**src/rtl/axi_lite_regbank_if.sv**
```systemverilog
// axi_lite_regbank_if: AXI4-Lite bus bundle with master and slave views
interface axi_lite_regbank_if #(
    parameter int ADDR_WIDTH = 16,
    parameter int DATA_WIDTH = 64
);
    logic [ADDR_WIDTH-1:0]   awaddr;
    logic                    awvalid;
    logic                    awready;
    logic [DATA_WIDTH-1:0]   wdata;
    logic [DATA_WIDTH/8-1:0] wstrb;
    logic                    wvalid;
    logic                    wready;
    logic [1:0]              bresp;
    logic                    bvalid;
    logic                    bready;
    logic [ADDR_WIDTH-1:0]   araddr;
    logic                    arvalid;
    logic                    arready;
    logic [DATA_WIDTH-1:0]   rdata;
    logic [1:0]              rresp;
    logic                    rvalid;
    logic                    rready;

    modport master (
        output awaddr, awvalid, wdata, wstrb, wvalid, bready, araddr, arvalid, rready,
        input  awready, wready, bresp, bvalid, arready, rdata, rresp, rvalid
    );

    modport slave (
        input  awaddr, awvalid, wdata, wstrb, wvalid, bready, araddr, arvalid, rready,
        output awready, wready, bresp, bvalid, arready, rdata, rresp, rvalid
    );
endinterface

```
**src/rtl/axi_lite_regbank.sv**
```systemverilog
// axi_lite_regbank: AXI4-Lite slave with read/write control regs and read-only status regs
module axi_lite_regbank #(
    parameter int ADDR_WIDTH = 16,
    parameter int DATA_WIDTH = 64,
    parameter int NUM_RW = 8,
    parameter int NUM_RO = 4,
    parameter logic [DATA_WIDTH-1:0] RST_VAL = '0
) (
    input  logic                         i_clk,
    input  logic                         i_rst,
    axi_lite_regbank_if.slave            s_axi,
    output logic [NUM_RW*DATA_WIDTH-1:0] o_ctrl,
    input  logic [NUM_RO*DATA_WIDTH-1:0] i_status,
    output logic [NUM_RW-1:0]            o_wr_pulse
);
    localparam int NB  = DATA_WIDTH / 8;
    localparam int OFF = $clog2(NB);

    typedef enum logic {R_IDLE, R_DATA} r_state_t;

    logic                  rdy_q;
    logic                  aw_held_q, aw_held_d;
    logic [ADDR_WIDTH-1:0] awaddr_q, awaddr_d;
    logic                  w_held_q, w_held_d;
    logic [DATA_WIDTH-1:0] wdata_q, wdata_d;
    logic [NB-1:0]         wstrb_q, wstrb_d;
    logic                  bvalid_q, bvalid_d;
    logic [1:0]            bresp_q, bresp_d;
    logic [NUM_RW-1:0]     pulse_pend_q, pulse_pend_d;
    logic [NUM_RW-1:0]     wr_pulse_q, wr_pulse_d;
    logic [DATA_WIDTH-1:0] ctrl_q [NUM_RW];
    logic [DATA_WIDTH-1:0] ctrl_d [NUM_RW];

    logic                  aw_hs, w_hs, commit, wr_err;
    logic [ADDR_WIDTH-1:0] wr_addr, wr_idx;
    logic [DATA_WIDTH-1:0] wr_data;
    logic [NB-1:0]         wr_strb;

    r_state_t              r_state_q;
    logic                  arready_q, rvalid_q;
    logic [DATA_WIDTH-1:0] rdata_q;
    logic [1:0]            rresp_q;
    logic [ADDR_WIDTH-1:0] rd_idx;
    logic [DATA_WIDTH-1:0] rd_val;
    logic                  rd_err;

    // rdy_q keeps AW/W ready low until the first edge after reset release
    assign s_axi.awready = rdy_q & ~aw_held_q & ~bvalid_q;
    assign s_axi.wready  = rdy_q & ~w_held_q & ~bvalid_q;
    assign s_axi.bvalid  = bvalid_q;
    assign s_axi.bresp   = bresp_q;
    assign s_axi.arready = arready_q;
    assign s_axi.rvalid  = rvalid_q;
    assign s_axi.rdata   = rdata_q;
    assign s_axi.rresp   = rresp_q;
    assign o_wr_pulse    = wr_pulse_q;

    assign aw_hs   = s_axi.awvalid & s_axi.awready;
    assign w_hs    = s_axi.wvalid & s_axi.wready;
    assign wr_addr = aw_held_q ? awaddr_q : s_axi.awaddr;
    assign wr_data = w_held_q ? wdata_q : s_axi.wdata;
    assign wr_strb = w_held_q ? wstrb_q : s_axi.wstrb;
    assign wr_idx  = wr_addr >> OFF;
    assign commit  = (aw_held_q | aw_hs) & (w_held_q | w_hs);
    assign wr_err  = wr_idx >= ADDR_WIDTH'(NUM_RW);

    // Flatten the control registers onto the output bus
    always_comb begin
        o_ctrl = '0;
        for (int i = 0; i < NUM_RW; i++) o_ctrl[i*DATA_WIDTH +: DATA_WIDTH] = ctrl_q[i];
    end

    // Capture AW and W independently, commit once both are present, hold B until accepted
    always_comb begin
        aw_held_d    = aw_held_q | aw_hs;
        awaddr_d     = aw_hs ? s_axi.awaddr : awaddr_q;
        w_held_d     = w_held_q | w_hs;
        wdata_d      = w_hs ? s_axi.wdata : wdata_q;
        wstrb_d      = w_hs ? s_axi.wstrb : wstrb_q;
        bvalid_d     = bvalid_q & ~s_axi.bready;
        bresp_d      = bresp_q;
        pulse_pend_d = '0;
        wr_pulse_d   = pulse_pend_q;
        ctrl_d       = ctrl_q;
        if (commit) begin
            aw_held_d = 1'b0;
            w_held_d  = 1'b0;
            bvalid_d  = 1'b1;
            bresp_d   = wr_err ? 2'b10 : 2'b00;
            for (int i = 0; i < NUM_RW; i++) begin
                if (!wr_err && wr_idx == ADDR_WIDTH'(i)) begin
                    pulse_pend_d[i] = 1'b1;
                    for (int j = 0; j < NB; j++)
                        if (wr_strb[j]) ctrl_d[i][j*8 +: 8] = wr_data[j*8 +: 8];
                end
            end
        end
    end

    // Write-path state; reset abandons any half-captured transaction
    always_ff @(posedge i_clk or posedge i_rst) begin
        if (i_rst) begin
            rdy_q        <= 1'b0;
            aw_held_q    <= 1'b0;
            awaddr_q     <= '0;
            w_held_q     <= 1'b0;
            wdata_q      <= '0;
            wstrb_q      <= '0;
            bvalid_q     <= 1'b0;
            bresp_q      <= 2'b00;
            pulse_pend_q <= '0;
            wr_pulse_q   <= '0;
            ctrl_q       <= '{default: RST_VAL};
        end else begin
            rdy_q        <= 1'b1;
            aw_held_q    <= aw_held_d;
            awaddr_q     <= awaddr_d;
            w_held_q     <= w_held_d;
            wdata_q      <= wdata_d;
            wstrb_q      <= wstrb_d;
            bvalid_q     <= bvalid_d;
            bresp_q      <= bresp_d;
            pulse_pend_q <= pulse_pend_d;
            wr_pulse_q   <= wr_pulse_d;
            ctrl_q       <= ctrl_d;
        end
    end

    // Decode the read address into register value and response
    always_comb begin
        rd_idx = s_axi.araddr >> OFF;
        rd_val = '0;
        rd_err = rd_idx >= ADDR_WIDTH'(NUM_RW + NUM_RO);
        for (int i = 0; i < NUM_RW; i++)
            if (rd_idx == ADDR_WIDTH'(i)) rd_val = ctrl_q[i];
        for (int i = 0; i < NUM_RO; i++)
            if (rd_idx == ADDR_WIDTH'(NUM_RW + i)) rd_val = i_status[i*DATA_WIDTH +: DATA_WIDTH];
    end

    // Read FSM: accept AR in R_IDLE, present data in R_DATA until taken
    always_ff @(posedge i_clk or posedge i_rst) begin
        if (i_rst) begin
            r_state_q <= R_IDLE;
            arready_q <= 1'b0;
            rvalid_q  <= 1'b0;
            rdata_q   <= '0;
            rresp_q   <= 2'b00;
        end else if (r_state_q == R_IDLE) begin
            if (arready_q && s_axi.arvalid) begin
                r_state_q <= R_DATA;
                arready_q <= 1'b0;
                rvalid_q  <= 1'b1;
                rdata_q   <= rd_val;
                rresp_q   <= rd_err ? 2'b10 : 2'b00;
            end else begin
                arready_q <= 1'b1;
            end
        end else if (s_axi.rready) begin
            r_state_q <= R_IDLE;
            arready_q <= 1'b1;
            rvalid_q  <= 1'b0;
        end
    end
endmodule
```
**src/flat_wrapper.sv**
```systemverilog
// flat-port wrapper written by rule: the top's interface ports become plain ports
module axi_lite_regbank_flat 
#(
    parameter int ADDR_WIDTH = 16,
    parameter int DATA_WIDTH = 64,
    parameter int NUM_RW = 8,
    parameter int NUM_RO = 4,
    parameter logic [DATA_WIDTH-1:0] RST_VAL = '0
)
  (i_clk, i_rst, o_ctrl, i_status, o_wr_pulse, s_axi_awaddr, s_axi_awvalid, s_axi_wdata, s_axi_wstrb, s_axi_wvalid, s_axi_bready, s_axi_araddr, s_axi_arvalid, s_axi_rready, s_axi_awready, s_axi_wready, s_axi_bresp, s_axi_bvalid, s_axi_arready, s_axi_rdata, s_axi_rresp, s_axi_rvalid);
  axi_lite_regbank_if #(.ADDR_WIDTH(ADDR_WIDTH), .DATA_WIDTH(DATA_WIDTH)) s_axi_i ();
  input  logic i_clk;
  input  logic i_rst;
  output logic [NUM_RW*DATA_WIDTH-1:0] o_ctrl;
  input  logic [NUM_RO*DATA_WIDTH-1:0] i_status;
  output logic [NUM_RW-1:0] o_wr_pulse;
  input wire logic [$bits(s_axi_i.awaddr)-1:0] s_axi_awaddr;
  input wire logic [$bits(s_axi_i.awvalid)-1:0] s_axi_awvalid;
  input wire logic [$bits(s_axi_i.wdata)-1:0] s_axi_wdata;
  input wire logic [$bits(s_axi_i.wstrb)-1:0] s_axi_wstrb;
  input wire logic [$bits(s_axi_i.wvalid)-1:0] s_axi_wvalid;
  input wire logic [$bits(s_axi_i.bready)-1:0] s_axi_bready;
  input wire logic [$bits(s_axi_i.araddr)-1:0] s_axi_araddr;
  input wire logic [$bits(s_axi_i.arvalid)-1:0] s_axi_arvalid;
  input wire logic [$bits(s_axi_i.rready)-1:0] s_axi_rready;
  output wire logic [$bits(s_axi_i.awready)-1:0] s_axi_awready;
  output wire logic [$bits(s_axi_i.wready)-1:0] s_axi_wready;
  output wire logic [$bits(s_axi_i.bresp)-1:0] s_axi_bresp;
  output wire logic [$bits(s_axi_i.bvalid)-1:0] s_axi_bvalid;
  output wire logic [$bits(s_axi_i.arready)-1:0] s_axi_arready;
  output wire logic [$bits(s_axi_i.rdata)-1:0] s_axi_rdata;
  output wire logic [$bits(s_axi_i.rresp)-1:0] s_axi_rresp;
  output wire logic [$bits(s_axi_i.rvalid)-1:0] s_axi_rvalid;
  assign s_axi_i.awaddr = s_axi_awaddr;
  assign s_axi_i.awvalid = s_axi_awvalid;
  assign s_axi_i.wdata = s_axi_wdata;
  assign s_axi_i.wstrb = s_axi_wstrb;
  assign s_axi_i.wvalid = s_axi_wvalid;
  assign s_axi_i.bready = s_axi_bready;
  assign s_axi_i.araddr = s_axi_araddr;
  assign s_axi_i.arvalid = s_axi_arvalid;
  assign s_axi_i.rready = s_axi_rready;
  assign s_axi_awready = s_axi_i.awready;
  assign s_axi_wready = s_axi_i.wready;
  assign s_axi_bresp = s_axi_i.bresp;
  assign s_axi_bvalid = s_axi_i.bvalid;
  assign s_axi_arready = s_axi_i.arready;
  assign s_axi_rdata = s_axi_i.rdata;
  assign s_axi_rresp = s_axi_i.rresp;
  assign s_axi_rvalid = s_axi_i.rvalid;
  axi_lite_regbank #(.ADDR_WIDTH(ADDR_WIDTH), .DATA_WIDTH(DATA_WIDTH), .NUM_RW(NUM_RW), .NUM_RO(NUM_RO), .RST_VAL(RST_VAL)) u_core (.i_clk(i_clk), .i_rst(i_rst), .s_axi(s_axi_i), .o_ctrl(o_ctrl), .i_status(i_status), .o_wr_pulse(o_wr_pulse));
endmodule
```
**config.mk**
```make
export PLATFORM = ihp-sg13g2
export DESIGN_NAME = axi_lite_regbank_flat
export DESIGN_NICKNAME = d
export VERILOG_FILES = /design/src/rtl/axi_lite_regbank_if.sv /design/src/rtl/axi_lite_regbank.sv /design/src/flat_wrapper.sv
export SDC_FILE = /design/constraint.sdc
export NUM_CORES = 1
export LEC_CHECK = 0
export ABC_AREA = 1
export BUFFER_PORTS_ARGS = -buffer_cell sg13g2_buf_2
export CAP_MARGIN = 15
export CORE_ASPECT_RATIO = 1.75
export CORE_MARGIN = 24
export CORE_UTILIZATION = 35
export CTS_BUF_LIST = sg13g2_buf_16
export CTS_CLUSTER_DIAMETER = 150
export DETAILED_ROUTE_END_ITERATION = 10
export MAX_ROUTING_LAYER = Metal4
export PLACE_DENSITY_LB_ADDON = 0.2
export SKIP_LAST_GASP = 1
export SYNTH_ARGS = -nofsm -noshare
export SYNTH_HDL_FRONTEND = slang
export SYNTH_SLANG_ARGS = --single-unit
```
**constraint.sdc**
```tcl
create_clock -name i_clk -period 30.6 [get_ports i_clk]
set_input_delay 6.12 -clock i_clk [delete_from_list [all_inputs] [get_ports i_clk]]
set_output_delay 6.12 -clock i_clk [all_outputs]
set_load 0.03 [all_outputs]
```
Word-level counts from Yosys, hierarchy flattened
Index checks and enable logic that the tools add are counted.
{ "word_totals": {"in_bits": 367, "output_inout_bits": 593, "wordCells": 232, "reg_bits": 691} }
{ "op_classes": {"n_bitwise": 15, "muxes": 38, "magnitude_cmp": 2, "eq_ne": 19, "n_reduce_logical": 79} }
{ "op_table": {"columns": ["cell", "n"], "rows": [
  ["two-way mux 64 bit", 13],
  ["AND reduction 3 bit", 64],
  ["equality test 13 x 3 -> 1 bit, second input constant", 8],
  ["equality test 13 x 2 -> 1 bit, second input constant", 4],
  ["equality test 13 x 4 -> 1 bit, second input constant", 4],
  ["zero test 16 bit", 2],
  ["equality test 13 x 1 -> 1 bit, second input constant", 2],
  [">= comparator 13 x 4 -> 1 bit, second input constant", 2],
  ["two-way mux 1 bit", 20],
  ["two-way mux 16 bit", 1],
  ["two-way mux 8 bit", 2],
  ["logical AND 1 bit", 9],
  ["bitwise AND 1 bit", 8],
  ["inverter 1 bit", 5],
  ["two-way mux 2 bit", 2],
  ["AND reduction 2 bit", 2],
  ["inequality test 2 bit, second input constant", 1],
  ["OR 1 bit", 2],
  ["nonzero test 2 bit", 1],
  ["zero test 1 bit", 1]
]} }

Logic depth before layout (Yosys ltp)
Gate-level depths: netlist of run 1.
{ "depth": {"depth_word": 13, "ltp_mapped": 14} }

Worst setup path after synthesis of run 1
OpenSTA, ideal clock, no wires.
{ "synth_path": {"kind": "input to register", "startpoint": "in s_axi_awaddr[11]", "endpoint": "reg u_core.ctrl_q, in the netlist u_core.o_ctrl[112]", "path_buffers": 3, "required_ns": 30.480, "arrival_ns": 7.008, "cell_stages": 10, "path_slack_ns": 23.473, "cell_sequence": "nor2_1 > nand3_1 > o21ai_1 > nand2b_1 > nor2_2 > buf_8 > buf_16 > buf_8 > nand4_1 > nand2_1"} }
{ "synth_between": {"elab_chain_len": 5, "elab_cells_between_ends": 6} }
{ "synth_lines": {"columns": ["item", "line", "rtl"], "rows": [
  ["from (decl)", "flat_wrapper.sv:17", "input wire logic [$bits(s_axi_i.awaddr)-1:0] s_axi_awaddr;"],
  ["two-way mux 16 bit (*)", "axi_lite_regbank.sv:60", "assign wr_addr = aw_held_q ? awaddr_q : s_axi.awaddr;"],
  [">= comparator 13 x 4 -> 1 bit", "axi_lite_regbank.sv:65", "assign wr_err = wr_idx >= ADDR_WIDTH'(NUM_RW);"],
  ["zero test 1 bit", "axi_lite_regbank.sv:91", "if (!wr_err && wr_idx == ADDR_WIDTH'(i)) begin"],
  ["logical AND 1 bit (*)", "axi_lite_regbank.sv:91", null],
  ["AND reduction 3 bit (no source line) (*)", null, null],
  ["to (signal assigned)", "axi_lite_regbank.sv:125", "ctrl_q <= ctrl_d;"],
  ["to (decl)", "axi_lite_regbank.sv:31", "logic [DATA_WIDTH-1:0] ctrl_q [NUM_RW];"]
]} }
Every way passes the cells marked *; elsewhere a longest branch is shown, timed or not.
A chain may end at the register's enable or synchronous reset.

Worst setup path after layout of run 1
{ "layout_path": {"startpoint": "in s_axi_araddr[13]", "endpoint": "reg u_core.rdata_q[33] (netlist: u_core.s_axi.rdata[33])"} }
{ "layout_between": {"elab_chain_len": 13, "elab_cells_between_ends": 24} }
{ "layout_lines": {"columns": ["item", "line", "rtl"], "rows": [
  ["from (decl)", "flat_wrapper.sv:23", "input wire logic [$bits(s_axi_i.araddr)-1:0] s_axi_araddr;"],
  ["zero test 16 bit", "axi_lite_regbank.sv:135", "if (rd_idx == ADDR_WIDTH'(i)) rd_val = ctrl_q[i];"],
  ["two-way mux 64 bit (8 in series)", "axi_lite_regbank.sv:135", null],
  ["two-way mux 64 bit (3 in series)", "axi_lite_regbank.sv:137", "if (rd_idx == ADDR_WIDTH'(NUM_RW + i)) rd_val = i_status[i*DATA_WIDTH +: DATA_WIDTH];"],
  ["two-way mux 64 bit (*)", "axi_lite_regbank.sv:137", null],
  ["to (signal assigned)", "axi_lite_regbank.sv:153", "rdata_q <= rd_val;"],
  ["to (decl)", "axi_lite_regbank.sv:41", "logic [DATA_WIDTH-1:0] rdata_q;"]
]} }
Marked as above.

==> flow_summary.yaml, run 1 <==
timing:
  holdWs_ps: 192.3
  period_share: 0.2898
  setup-tns-final_ps: 0
  hold_violations: 0
  fmax_ghz: 0.1128
  grt_setup_unrepaired: "false"
  worstMarginPinSlew_ps: 1028
  clock_skew_ps: 25.44
  final_max_slew_viol_count: 0
  relSlewSlack: 0.5899
  drv_fanout: 1
  setup_viol: 0
  min_period_ps: 8868
die:
  die_w_um: 388.3
  core_sq_um: 200700
  n_tap_cell: 0
  start_util: 0.3535
  die_area_sq_um: 249900
  rows: 156
  die_h_um: 643.6
  pin_count: 960
hold_path:
  min_from: "u_core.pulse_pend_q[2]"
  hold_end: "u_core.o_wr_pulse[2]"
  min-delay-path-class: "reg2reg"
  whs_path_depth: 0
synthesis:
  syn_area_sq_um: 70940
  syn_area_per_cell_sq_um: 14.44
  synth_cell_types: 28
  yosysTopAreaCellShare: 0.4737
  synthCells: 4913
  yosysSeqAreaShare: 0.4737
  ys_seq_elements: 686
  muxShareOfSynthArea: 0.002558
  synthSimpleGateAreaFrac: 0.3949
  synth_compound_area_frac: 0.02847
  synth_area_leaders: "dfrbpq_1 47%, nand2_1 17%, nand3_1 9.1%"
  yosys_warnings: 1
  synth_comb_area_leader: "simple AND/OR/NAND/NOR gates"
  synth_xor_area_frac: 0
  yosys.area.top_type: "dfrbpq_1"
worst_setup_path:
  r2r-end: "u_core.o_ctrl[272]"
  crit_path_start_kind: "input pin"
  path_max_fanout: 8
  reg2regPathDepth: 16
  path_class: "in2reg"
  crit_top_cell: "buf_1"
  path_cells: "buf_2, nor2_1, nand2_1, nor3_1, buf_1, buf_1, buf_1, buf_1, buf_1, buf_1, buf_1, buf_1, buf_1, nand3_1, nand2_1, nor2_1, nand2_1, nor2_1, nor2b_1"
  ff2ff_setup_slack_ps: 27360
  crit_arrival_ps: 9120
  r2r-start: "u_core.w_held_q"
  max_stage_delay_ps: 330
  critPathCaptureType: "flip-flop"
  crit_family: "buffers and inverters"
  crit_required_ps: 30850
  crit_buf_inv: 10
  crit_path_top_delay_cell: "buf_1"
clock_network:
  cts_setup_buffers: 0
  cts_made_buffers: 103
  clock_latency_ps: 380
  cts.clk_slew.worst_paths_ps: 30
  cts-root-buf: "buf_16"
  cts.sinks: 686
  h-tree-depth: 4
  cts.hold.buffers_added: 0
  cts.repair.resized: 0
  cts_tree: "built"
  cts.path.max_buffers: 3
finish:
  fin_cells: 6141
  final_cell_mix: "1641 x nand2_1, 951 x buf_2, 712 x nand3_1"
  nFillCells: 13040
  final_common_cell: "nand2_1"
  finish.utilization: 0.4143
  synthToLayoutAreaGrowth_pct: 17.20
  drive_gt1_frac: 0.1768
  fin_nets: 6479
power:
  vdd.ir_drop.worst_v: 0.0008633
  leakage_nw: 7686
  power_density_nw_per_um2: 32.13
  p_total_w: 0.002671
global_routing:
  overflow: 0
  track_usage: 0.1846
  antenna_found_initial: 24
  grt_max_degree: 17
  grt_pass1_wl_um: 364100
  first_global_vias: 39830
routing:
  vias_per_cell: 6.647
  drc: 0
  vias: 40820
  firstDrtPassIters: 5
  drt_first_iter_violations: 2737
  routedWlPerCell_um: 43.55
  wl_um: 267400
  drtAntennaViolNets: 0
outcome:
  outcome: "finished with violations"
  violations: "max-fanout violations"
place:
  routabilityCongestion: 0.8011
  io_buffers: 951
  dp_cells: 6007
  hpwlAfterDp_um: 220800
run:
  max_cap_violations: 0
==> logic make-up (layout without fill, tap and decap cells) <==
kind of cell	Yosys count	count (layout)
other	2	23
multiplexers	10	10
flip-flops	686	686
buffers and inverters	629	1836
AND/OR/NAND/NOR	3364	3364
AO/OA/AOI/OAI	222	222
==> through the flow <==
stage | instance area, sq um | worst slack (ps)
2_1_floorplan | 70950 | 12770
3_3_place_gp | 77900 | 21360
3_5_place_dp | 77900 | 21350
4_1_cts | 83040 | 21840
5_1_grt | 83140 | 21620
6_report | 83140 | 21730
==> layer usage <==
metal / GRT usage / up-vias / wire, um
Metal1: - / 19390 / -
Metal2: 0.3210 / 19890 / 130900
Metal3: 0.2201 / 1542 / 122800
Metal4: 0.004444 / 0 / 13720
Metal5: - / - / 0
==> power by group <==
group | internal, W | switching [W] | total [W]
Combinational | 0.000137 | 0.000305 | 0.000443
Sequential | 0.00135 | 0.0000358 | 0.00139
Clock | 0.000536 | 0.000296 | 0.000839
==> area by class of cell <==
cell class	count	area, sq um	share of cell area
Inverter	98	544.3	0.006547
Clock buffer	113	5126	0.06165
Clock inverter	1	7.258	0.00008729
Antenna cell	20	108.9	0.001309
Multi-Input combinational cell	3596	30220	0.3634
Timing Repair Buffer	1624	13510	0.1625
Tie cell	3	21.77	0.0002619
Sequential cell	686	33610	0.4042
==> worst register-to-register path, stage by stage, from the launching register on <==
cell and delay (ps):
dfrbpq_1 310, nor3_2 160, nand2_2 100, inv_4 40, nor2_2 40, nor2_2 150, nand2_2 90, nor2_2 70
buf_1 200, buf_1 230, buf_1 290, buf_1 290, buf_1 260, buf_1 210, nand3_1 510, nand2_1 110
nand2_1 60
==> how the worst max path moves through the flow <==
stage,startpoint,cells after the start,end
after floorplan,i_rst,1,u_core.aw_held_q
after global routing,s_axi_araddr[13],19,u_core.s_axi.rdata[33]
final,s_axi_araddr[13],19,u_core.s_axi.rdata[33]
after detailed placement,s_axi_araddr[8],10,u_core.s_axi.rdata[16]
after global placement,s_axi_araddr[13],19,u_core.s_axi.rdata[33]
after CTS,s_axi_araddr[13],19,u_core.s_axi.rdata[33]
==> state kept, by name, indices dropped and copies added (netlist names) <==
| name | flops |
|---|---|
| u_core.o_ctrl | 512 |
| u_core.s_axi.rdata | 64 |
| u_core.wdata_q | 64 |
| u_core.awaddr_q | 13 |
| u_core.o_wr_pulse | 8 |
| u_core.pulse_pend_q | 8 |
| u_core.wstrb_q | 8 |
| u_core.aw_held_q | 1 |
| u_core.r_state_q | 1 |
| u_core.rdy_q | 1 |
| u_core.s_axi.arready | 1 |
| u_core.s_axi.bresp | 1 |
| u_core.s_axi.bvalid | 1 |
| u_core.s_axi.rresp | 1 |
| u_core.s_axi.rvalid | 1 |
| u_core.w_held_q | 1 |
==> synthesized netlist by cell type <==
| cell type | instances |
|---|---|
| nand2_1 | 1641 |
| nand3_1 | 712 |
| dfrbpq_1 | 686 |
| nand4_1 | 512 |
| nor2_1 | 270 |
| buf_2 | 218 |
| buf_1 | 195 |
| o21ai_1 | 151 |
| nor2b_1 | 128 |
| inv_1 | 94 |
| a21oi_1 | 70 |
| nand2b_1 | 69 |
| buf_4 | 61 |
| buf_16 | 43 |
| buf_8 | 14 |
| and2_1 | 12 |
| mux2_1 | 10 |
| nor2_2 | 7 |
| nor3_1 | 6 |
| inv_2 | 3 |
| nand2_2 | 3 |
| nor3_2 | 2 |
| a21oi_2 | 1 |
| and3_1 | 1 |
| inv_4 | 1 |
| nor4_1 | 1 |
| tiehi | 1 |
| tielo | 1 |
No activity file was read; power rests on OpenSTA's default activity.
==> run 2, diff against run 1 <==
==> constraint.sdc (replaced) <==
create_clock -name i_clk -period 9 [get_ports i_clk]
set_input_delay 1.8 -clock i_clk [delete_from_list [all_inputs] [get_ports i_clk]]
set_output_delay 1.8 -clock i_clk [all_outputs]
set_load 0.03 [all_outputs]
==> run 2 against run 1 <==
Critical endpoint is now u_core.s_axi.rdata[63]. Flip-flop and latch count unchanged. Setup slack worse by 18000 ps. Largest power group unchanged. Final area about the same. The flow still finishes with violations (max-fanout violations). Clock power rose to 3.4 times the previous value. Global-route usage down 0.051 points.
==> flow_summary.yaml, run 2 (synthesized netlist as in run 1, its figures left out) <==
routing:
  drtAntennaViolNets: 0
  vias: 40720
  routedWlPerCell_um: 43.34
  drt_first_iter_violations: 2895
  wl_um: 266000
  firstDrtPassIters: 5
  drc: 0
  vias_per_cell: 6.635
worst_setup_path:
  critPathCaptureType: "flip-flop"
  crit_top_cell: "nand2_1"
  crit_arrival_ps: 5050
  path_max_fanout: 8
  crit_path_start_kind: "input pin"
  crit_path_top_delay_cell: "nand2_1"
  crit_required_ps: 9240
  path_cells: "buf_2, nor2_1, nand2_1, nor3_1, buf_1, nand2_1, inv_1, a21oi_1, nand2_1, nor2_1, nor2b_1"
  path_class: "in2reg"
  max_stage_delay_ps: 870
timing:
  setup_ws_ps: 4190
  setup-tns-final_ps: 0
  relSlewSlack: 0.5809
  final_max_slew_viol_count: 0
  setup_viol: 0
  clock_skew_ps: 19.78
  grt_setup_unrepaired: "false"
  hold_violations: 0
  worstMarginPinSlew_ps: 1051
  min_period_ps: 4810
  drv_fanout: 1
  fmax_ghz: 0.2079
  period_share: 0.5345
clock_network:
  cts-root-buf: "buf_16"
  cts.hold.buffers_added: 0
  cts.path.max_buffers: 3
  cts.clk_slew.worst_paths_ps: 30
  clock_latency_ps: 380
  h-tree-depth: 4
  cts.sinks: 686
  cts_tree: "built"
  cts_made_buffers: 103
  cts_setup_buffers: 0
  cts.repair.resized: 0
finish:
  regArea_sq_um: 33610
  final_common_cell: "nand2_1"
  final_cell_mix: "1641 x nand2_1, 951 x buf_2, 712 x nand3_1"
  nFillCells: 13010
  drive_gt1_frac: 0.1771
  fin_nets: 6473
  largest_register_ffs: 512
  multi_input_area_sq_um: 30220
  fin_cells: 6137
  synthToLayoutAreaGrowth_pct: 17.16
place:
  hpwlAfterDp_um: 220700
  pre_cts_ws_ps: 3659
  dp_cells: 6001
  io_buffers: 951
  routabilityCongestion: 0.7879
hold_path:
  min-delay-path-class: "reg2reg"
die:
  die_h_um: 643.6
  pin_count: 960
  core_sq_um: 200700
  rows: 156
  die_area_sq_um: 249900
  n_tap_cell: 0
  start_util: 0.3535
  die_w_um: 388.3
power:
  clock_power_share: 0.311
  power_density_nw_per_um2: 108.9
  p_comb_frac: 0.167
  p_total_w: 0.009051
  seq_power_share: 0.522
  leakage_nw: 7688
  p_switching_w: 0.002152
  p_sw_frac: 0.2377
  vdd.ir_drop.worst_v: 0.004276
  internal-power_w: 0.006892
global_routing:
  antenna_found_initial: 22
  overflow: 0
  track_usage: 0.1840
  first_global_vias: 39420
  grt_max_degree: 17
  grt_pass1_wl_um: 362900
outcome:
  outcome: "finished with violations"
  violations: "max-fanout violations"
run:
  max_cap_violations: 0
[run 2: cell type report]
cell class / instances / share of cell area
antenna: 22 / 0.001441
tie: 3 / 0.0002620
clock buffer: 113 / 0.06167
sequential: 686 / 0.4043
inverter: 98 / 0.006571
timing repair buffer: 1618 / 0.1620
clock inverter: 1 / 0.00008732
multi-input combinational: 3596 / 0.3636
[run 2: final timing paths]
path	from	endpoint	slack, ps	cells after the start
max in group asynchronous	i_rst	u_core.s_axi.rdata[59]	5220	10
max	s_axi_araddr[13]	u_core.s_axi.rdata[63]	4190	11
max reg2reg	u_core.w_held_q	u_core.o_ctrl[137]	5910	15
min	u_core.pulse_pend_q[3]	u_core.o_wr_pulse[3]	190	0
min reg2reg	u_core.pulse_pend_q[3]	u_core.o_wr_pulse[3]	190	0
min in group asynchronous	i_rst	u_core.o_ctrl[358]	1880	3
[run 2: power groups by stage]
stage / Sequential [W] / Combinational (W) / Clock, W
global placement: 0.00475 / 0.00149 / 0
finish: 0.00473 / 0.00151 / 0.00282
floorplan: 0.00494 / 0.000854 / 0
detailed placement: 0.00476 / 0.00149 / 0
global route: 0.00475 / 0.00165 / 0.00293
CTS: 0.00472 / 0.00150 / 0.00281
[run 2: critical path: cells and delay by family]
family	cells	cell delay, ps
AND/OR/NAND/NOR	7	2060
AO/OA/AOI/OAI	1	160
buffers and inverters	3	1040
[run 2: per-layer routing]
| metal | vias to the layer above | routed length, um | global-route usage |
|---|---|---|---|
| Metal5 | - | 0 | - |
| Metal4 | 0 | 12630 | 0.005257 |
| Metal3 | 1526 | 123000 | 0.2208 |
| Metal2 | 19780 | 130300 | 0.3177 |
| Metal1 | 19410 | - | - |
[run 2: metrics by stage]
stage          cell area (sq um)  utilization  hold WS, ps
2_1_floorplan              70950            -        183.6
3_3_place_gp               77860       0.3880        184.3
3_5_place_dp               77860       0.3880        185.6
4_1_cts                    82990       0.4136        191.6
5_1_grt                    83110       0.4141        191.2
6_report                   83110       0.4142        191.3
==> run 3, diff against run 2 <==
--- a/config.mk
+++ b/config.mk
@@ -5,7 +5,7 @@
 export SDC_FILE = /design/constraint.sdc
 export NUM_CORES = 1
 export LEC_CHECK = 0
-export ABC_AREA = 1
+export ABC_AREA = 0
 export BUFFER_PORTS_ARGS = -buffer_cell sg13g2_buf_2
 export CAP_MARGIN = 15
 export CORE_ASPECT_RATIO = 1.75
==> constraint.sdc (replaced) <==
create_clock -name i_clk -period 4.6 [get_ports i_clk]
set_input_delay 0.92 -clock i_clk [delete_from_list [all_inputs] [get_ports i_clk]]
set_output_delay 0.92 -clock i_clk [all_outputs]
set_load 0.03 [all_outputs]
==> run 3 against run 2 <==
The run still ends with max-fanout violations unresolved. Total power up 90%. Register-to-register slack worse by 4100 ps. Worst hold slack about the same. Critical path type unchanged. Core utilization up 1.5 points. Clock skew up 13 ps. Flip-flop and latch count unchanged. Clock-buffer cell count unchanged. Die area down 12%. Clock power up 95%.
==> flow_summary.yaml, run 3 <==
global_routing:
  track_usage: 0.1931
  grt_max_degree: 17
  grt_pass1_wl_um: 316700
  antenna_found_initial: 3
  first_global_vias: 28480
  overflow: 0
worst_setup_path:
  crit_required_ps: 4850
  path_max_fanout: 8
  crit_arrival_ps: 3220
  crit_path_start_kind: "input pin"
  ff2ff_setup_slack_ps: 1860
  reg2regPathDepth: 9
  r2r-end: "u_core.o_ctrl[160]"
  r2r-start: "u_core.aw_held_q"
  critPathCaptureType: "flip-flop"
  path_class: "in2reg"
timing:
  grt_setup_unrepaired: "false"
  setup-tns-final_ps: 0
  holdWs_ps: 191.4
  worstMarginPinSlew_ps: 1084
  setup_viol: 0
  relSlewSlack: 0.5678
  final_max_slew_viol_count: 0
  period_share: 0.6442
  drv_fanout: 1
  hold_violations: 0
  min_period_ps: 2963
  fmax_ghz: 0.3375
  clock_skew_ps: 32.79
synthesis:
  synthCells: 2709
  ys_seq_elements: 686
  yosys_warnings: 1
  yosys-top-cells-count: "780 x mux2_1, 686 x dfrbpq_1, 187 x a22oi_1"
  yosys.area.top_type: "dfrbpq_1"
  synth_area_leaders: "dfrbpq_1 54%, mux2_1 23%, mux4_1 3.6%"
  yosysTopAreaCellShare: 0.5441
  syn_area_per_cell_sq_um: 22.80
  synth_most_common_cell: "mux2_1"
  yosysSeqAreaShare: 0.5441
  syn_area_sq_um: 61770
  ys.flop_type: "dfrbpq_1"
  synth_cell_types: 39
routing:
  metal4_length_um: 8086
  drtAntennaViolNets: 0
  drt_first_iter_violations: 2087
  wl_um: 245500
  vias: 27560
  dr_wl_metal3_um: 116700
  top_layer_used: "Metal4"
  drc: 0
  firstDrtPassIters: 5
  vias_per_cell: 7.161
  metal2Wirelength_um: 120700
  routedWlPerCell_um: 63.79
power:
  power_density_nw_per_um2: 228.7
  leakage_nw: 6762
  vdd.ir_drop.worst_v: 0.004899
  p_total_w: 0.01721
run:
  max_cap_violations: 0
die:
  die_h_um: 603.8
  start_util: 0.3528
  die_area_sq_um: 220700
  rows: 146
  core_sq_um: 175100
  pin_count: 960
  n_tap_cell: 0
  die_w_um: 365.6
clock_network:
  cts-root-buf: "buf_16"
  cts.sinks: 686
  clock_latency_ps: 380
  cts.hold.buffers_added: 0
  h-tree-depth: 4
  cts.path.max_buffers: 3
  cts.clk_slew.worst_paths_ps: 30
  cts_tree: "built"
  cts_made_buffers: 103
  cts.repair.resized: 0
  cts_setup_buffers: 0
place:
  placed_area_sq_um: 70070
  hpwlAfterDp_um: 198400
  io_buffers: 951
  routabilityCongestion: 0.8026
finish:
  final_common_cell: "buf_2"
  drive_gt1_frac: 0.2938
  fin_nets: 4201
  finish.utilization: 0.4296
  largest_register_ffs: 512
  synthToLayoutAreaGrowth_pct: 21.78
  final_cell_mix: "967 x buf_2, 780 x mux2_1, 686 x dfrbpq_1"
  stdcell_area_sq_um: 75230
hold_path:
  hold_end: "u_core.o_wr_pulse[7]"
  min_from: "u_core.pulse_pend_q[7]"
  min-delay-path-class: "reg2reg"
  whs_path_depth: 0
outcome:
  outcome: "finished with violations"
  violations: "max-fanout violations"
run 3: layer usage:
layer | vias up | track usage
Metal1 | 12780 | -
Metal2 | 13970 | 0.3280
Metal3 | 813 | 0.2361
Metal4 | 0 | 0.004528
Metal5 | - | -
run 3: how the worst max path moves through the flow:
| stage | start | to | slack (ps) | depth (start not counted) |
|---|---|---|---|---|
| after floorplan | i_rst | u_core.aw_held_q | 550 | 1 |
| after global placement | s_axi_araddr[3] | u_core.s_axi.rdata[6] | 1210 | 9 |
| after detailed placement | s_axi_araddr[13] | u_core.s_axi.rdata[63] | 1230 | 7 |
| after CTS | s_axi_araddr[13] | u_core.s_axi.rdata[63] | 1670 | 7 |
| after global routing | s_axi_araddr[13] | u_core.s_axi.rdata[42] | 1530 | 7 |
| final | s_axi_araddr[3] | u_core.s_axi.rdata[6] | 1640 | 9 |
run 3: per-stage QoR:
step,setup slack (ps),instances
after floorplan,547.6,2710
after global placement,1210,3729
after detailed placement,1230,3729
after CTS,1667,3843
after global routing,1529,3846
final,1637,3848
run 3: cell type report:
class                           count  area, sq um
Clock inverter                      1        7.258
Fill cell                       10290        99870
Timing Repair Buffer             1337        11490
Multi-Input combinational cell   1636        24580
Clock buffer                      113         5126
Sequential cell                   686        33610
Inverter                           67        373.8
Antenna cell                        5        27.22
Tie cell                            3        21.77
run 3: critical path, stage by stage:
cell,delay (ps)
buf_2,130
buf_1,160
nor2_1,520
buf_2,370
buf_1,420
a22oi_1,300
o21ai_1,190
nor4_1,110
a22oi_1,80
run 3: kinds of logic after synthesis:
| group | share of synthesized area |
|---|---|
| buffers and inverters | 0.05784 |
| DFF | 0.5441 |
| muxes | 0.2649 |
| and+or+nand+nor | 0.05955 |
| other | 0.0002350 |
| AOI/OAI and AO/OA | 0.07336 |
run 3: where the power goes:
part | internal [W] | switching [W]
Sequential | 0.00890 | 0.000213
Clock | 0.00357 | 0.00193
Combinational | 0.000945 | 0.00165
